==> src/rtl/pipe_adder_pkg.sv <==
// Shared definitions for the pipelined carry adder.
// Opcodes plus the WIDTH/STAGES legality helper used at elaboration.
package pipe_adder_pkg;

  localparam logic OP_ADD = 1'b0;
  localparam logic OP_SUB = 1'b1;

  // WIDTH must split into STAGES equal, non-empty segments.
  function automatic bit cfg_ok(int w, int s);
    return (s >= 1) && (s <= w) && ((w % s) == 0);
  endfunction

endpackage

==> src/rtl/rca_segment.sv <==
// Combinational SEG-bit ripple-carry segment.
// Ports: a, b, cin in; s, cout, c_msb_in (carry into top bit) out.
module rca_segment #(
  parameter int SEG = 8
) (
  input  logic [SEG-1:0] a,
  input  logic [SEG-1:0] b,
  input  logic           cin,
  output logic [SEG-1:0] s,
  output logic           cout,
  output logic           c_msb_in
);

  logic [SEG:0] c;

  assign c[0] = cin;

  for (genvar i = 0; i < SEG; i++) begin : g_bit
    assign s[i]   = a[i] ^ b[i] ^ c[i];
    assign c[i+1] = (a[i] & b[i]) | (c[i] & (a[i] ^ b[i]));
  end

  assign cout     = c[SEG];
  assign c_msb_in = c[SEG-1];

endmodule

==> src/rtl/pipelined_carry_adder.sv <==
// WIDTH-bit add/sub split into STAGES ripple segments, one per clock.
// Ports: clk, rst, in_valid/in_ready, A, B, Cin, op; S, Cout, ovf,
// out_valid/out_ready. Full backpressure, one op per cycle.
module pipelined_carry_adder
  import pipe_adder_pkg::*;
#(
  parameter int WIDTH  = 32,
  parameter int STAGES = 4
) (
  input  logic             clk,
  input  logic             rst,
  input  logic             in_valid,
  output logic             in_ready,
  input  logic [WIDTH-1:0] A,
  input  logic [WIDTH-1:0] B,
  input  logic             Cin,
  input  logic             op,
  output logic [WIDTH-1:0] S,
  output logic             Cout,
  output logic             ovf,
  output logic             out_valid,
  input  logic             out_ready
);

  localparam int SEG  = WIDTH / STAGES;
  localparam int LAST = STAGES - 1;

  if (!cfg_ok(WIDTH, STAGES)) begin : g_bad_cfg
    $error("WIDTH must be a multiple of STAGES");
  end

  // s: sum bits produced so far; c: running carry;
  // cm: carry into the MSB, only meaningful after the last segment.
  typedef struct packed {
    logic             v;
    logic [WIDTH-1:0] a;
    logic [WIDTH-1:0] b;
    logic [WIDTH-1:0] s;
    logic             c;
    logic             cm;
  } stg_t;

  stg_t q [STAGES];
  stg_t d [STAGES];

  logic [STAGES-1:0] load;
  logic              sub;

  assign sub = (op == OP_SUB);

  // A stage may load when it is empty or its content moves on.
  always_comb begin
    logic r;
    load = '0;
    r = !q[LAST].v || out_ready;
    load[LAST] = r;
    for (int k = LAST - 1; k >= 0; k--) begin
      r = !q[k].v || r;
      load[k] = r;
    end
  end

  for (genvar k = 0; k < STAGES; k++) begin : g_stg
    stg_t           src;
    stg_t           nxt;
    logic [SEG-1:0] seg_s;
    logic           seg_co;
    logic           seg_cm;

    if (k == 0) begin : g_head
      always_comb begin
        src   = '0;
        src.v = in_valid;
        src.a = A;
        src.b = sub ? ~B : B;
        src.c = sub ? 1'b1 : Cin;
      end
    end else begin : g_body
      assign src = q[k-1];
    end

    rca_segment #(.SEG(SEG)) u_seg (
      .a        (src.a[k*SEG +: SEG]),
      .b        (src.b[k*SEG +: SEG]),
      .cin      (src.c),
      .s        (seg_s),
      .cout     (seg_co),
      .c_msb_in (seg_cm)
    );

    always_comb begin
      nxt = src;
      nxt.s[k*SEG +: SEG] = seg_s;
      nxt.c  = seg_co;
      nxt.cm = seg_cm;
    end

    assign d[k] = nxt;
  end

  always_ff @(posedge clk) begin
    if (rst) begin
      for (int k = 0; k < STAGES; k++) q[k] <= '0;
    end else begin
      for (int k = 0; k < STAGES; k++) begin
        if (load[k]) q[k] <= d[k];
      end
    end
  end

  assign in_ready  = load[0];
  assign out_valid = q[LAST].v;
  assign S         = q[LAST].s;
  assign Cout      = q[LAST].c;
  assign ovf       = q[LAST].c ^ q[LAST].cm;

endmodule

==> config.mk <==
export PLATFORM = ihp-sg13g2
export DESIGN_NAME = pipelined_carry_adder
export DESIGN_NICKNAME = d
export VERILOG_FILES = /design/src/rtl/pipe_adder_pkg.sv /design/src/rtl/rca_segment.sv /design/src/rtl/pipelined_carry_adder.sv
export SDC_FILE = /design/constraint.sdc
export NUM_CORES = 1
export LEC_CHECK = 0
export ABC_CLOCK_PERIOD_IN_PS = 1600
export BUFFER_PORTS_ARGS = -buffer_cell sg13g2_buf_2
export CORE_ASPECT_RATIO = 2
export CORE_MARGIN = 25
export CORE_UTILIZATION = 59
export CTS_CLUSTER_DIAMETER = 120
export CTS_CLUSTER_SIZE = 5
export DETAILED_ROUTE_END_ITERATION = 7
export GPL_TIMING_DRIVEN = 0
export PLACE_DENSITY = 0.83
export SETUP_SLACK_MARGIN = 0.02
export SLEW_MARGIN = 15
export SYNTH_ARGS = -nofsm -noshare
export SYNTH_HDL_FRONTEND = slang
export SYNTH_SLANG_ARGS = --single-unit
export TNS_END_PERCENT = 50
==> constraint.sdc <==
create_clock -name clk -period 1.6 [get_ports clk]
set_clock_uncertainty 0.1 [all_clocks]
set_input_delay 0.08 -clock clk [delete_from_list [all_inputs] [get_ports clk]]
set_output_delay 0.08 -clock clk [all_outputs]
set_load 0.03 [all_outputs]
==> results.yml <==
status:
  outcome: "finished, violations left"
  violations: "fanout limit"
drt:
  final_antenna_net_count: 0
  first_iter_violations: 650
  vias: 8469
  wl_mm: 37.1
  wire_per_inst_um: 25.3
  drc_errors: 0
  viasPerCell: 5.76
  drt_pass1_iterations: 4
clock_network:
  clk_latency_ps: 370
  numCtsBuffers: 49
  cts_root_buffer: "buf_8"
  cts_tree: "built"
  clkTransAtPathRegs_ps: 30
  clock_sinks: 185
  htreeDepth: 5
  cts_buffer_depth: 3
floorplanning:
  dieHeight_um: 288
  coreArea_um2: 27700
  die_w_um: 169
  ios: 106
  start_util: 0.603
  nWellTaps: 0
  rows: 62
  die_area_um2: 48600
yosys:
  ys_warn_count: 1
  ys_types: 27
  yosys_register_bits: 185
  synth_flop_cell: "dfrbpq_1"
  syn_avg_cell_area_um2: 16.4
  synth_area_um2: 16700
  yosysSeqAreaShare: 0.544
  syn_inst: 1017
place:
  port_buffers: 98
  gp_congestion: 0.508
  dp_slack_ps: -435
  place_inst: 1347
  dp_hpwl_mm: 26.1
setup_path:
  start_kind: "flop"
  crit_type: "flop to flop"
  required_ps: 1740
  cp_max_fo: 5
  end_kind: "flop"
  critPathArrivalTime_ps: 1690
final_layout:
  diodes: 0
  drive_gt1_frac: 0.144
  mostFrequentLayoutCells: "tiehi (185), dfrbpq_1 (183), inv_1 (138), a22oi_1 (126), buf_2 (123)"
  layout_commonest_cell: "tiehi"
  largest-register: "q"
  fillers: 1036
  areaGrowthSynthToFinish_pct: 32.8
  nets: 1535
  reg.largest.list: "q x185"
  final_core_util: 0.800
  largest_reg_flops: 185
  finalNonFillerCells: 1470
hold_path:
  hp-class: "primary input to flop"
sta:
  grt_setup_unrepaired: "true"
  setup_viol: 0
  drv_fanout: 1
  relSlewSlack: 0.884
  period_minus_slack_ps: 1550
  setup_slack_ps: 47.6
  finalCritPeriodShare: 0.970
  hold_viol_final: 0
  tightest_slew_ps: 291
  maxSlewViolCount: 0
  max_freq_mhz: 644
pwr:
  ir_drop_mv: 8.39
  p_leak_nw: 528
  powerDensity_nw_per_um2: 541
run:
  max_cap_violations: 0
global_route:
  grt_pass1_vias: 7951
  grt.overflow.total: 0
  grt_antenna_before_repair: 0
  grt_usage: 0.102
  grt_pass1_wl_mm: 55.6
  grt_max_degree: 17
[cell type report]
type | instances | area (um^2) | share of cell area
Clock inverter | 7 | 38.1 | 0.00172
Timing Repair Buffer | 214 | 2470 | 0.111
Clock buffer | 49 | 1500 | 0.0679
Inverter | 133 | 728 | 0.0328
Multi-Input combinational cell | 597 | 6050 | 0.273
Tie cell | 185 | 1340 | 0.0606
Sequential cell | 185 | 9070 | 0.409
Buffer | 100 | 954 | 0.0431
[repair_timing]
action | 4_1_cts | 5_1_grt
pin swaps | 1 | 6
endpoints found under the setup margin | 122 | 133
hold endpoints to repair | 59 | 0
hold buffers | 63 | 0
setup buffers | 3 | 1
resized for setup | 35 | 33
[Yosys cell counts (all sizes together), types with 6 or more instances]
master / instances / area [um^2]
nand2b: 9 / 81.6
a21oi: 66 / 615
and3: 8 / 102
xnor2: 43 / 624
a22oi: 126 / 1370
nor2: 35 / 254
a21o: 11 / 140
xor2: 45 / 653
nor3: 20 / 181
dfrbpq: 185 / 9060
nand3: 20 / 181
a221oi: 6 / 87.1
or3: 6 / 76.2
inv: 133 / 724
o21ai: 46 / 417
and2: 12 / 109
or2: 13 / 118
nand2: 120 / 871
buf: 101 / 871
[per-stage QoR]
stage / power (W) / TNS (ps) / instance area (um^2) / hold slack [ps]
6_report: 0.0120 / 0 / 22100 / 31.9
3_3_place_gp: 0.00742 / 0 / 18900 / 155
4_1_cts: 0.0120 / 0 / 22000 / 12.9
5_1_grt: 0.0123 / -46.3 / 22100 / 36.8
2_1_floorplan: 0.00723 / 0 / 18000 / 90.8
3_5_place_dp: 0.00747 / -14600 / 19300 / 160
[cell families after synthesis]
family | Yosys count | synth area share
compound gates | 255 | 0.158
xor+xnor | 88 | 0.0766
buf+inv | 234 | 0.0957
flops | 185 | 0.544
other cells | 1 | 0.000435
simple gates | 254 | 0.126
[worst paths after layout]
path,start,end,slack (ps),depth (start not counted)
worst max-delay path,q[2][1],q[3][1],50,8
worst min-delay path,B[2],q[0][6],30,5
worst max register to register,q[2][1],q[3][1],50,8
worst min register to register,q[3][30],q[3][30],180,2
[power breakdown]
| part | switching (W) | total, W | internal (W) |
|---|---|---|---|
| combinational | 0.000473 | 0.000881 | 0.000408 |
| clock | 0.00142 | 0.00439 | 0.00298 |
| sequential | 0.000124 | 0.00671 | 0.00659 |
| total | 0.00201 | 0.0120 | 0.00997 |
[worst max-delay path, cell delays in order, from the launching register on]
cell	delay, ps
dfrbpq_1	230
a21o_1	150
and3_1	120
buf_2	90
o21ai_1	160
and3_1	140
nor4_2	210
a21oi_1	130
o21ai_1	90
[layer usage]
| metal | up-vias | share of wire | routed length [um] | GRT usage |
|---|---|---|---|---|
| Metal1 | 4221 | - | - | - |
| Metal2 | 3797 | 0.55 | 20600 | 0.293 |
| Metal3 | 449 | 0.35 | 13100 | 0.127 |
| Metal4 | 2 | 0.093 | 3450 | 0.0102 |
| Metal5 | - | 0.00024 | 9 | 0 |
(Power assumes the default switching activity.)
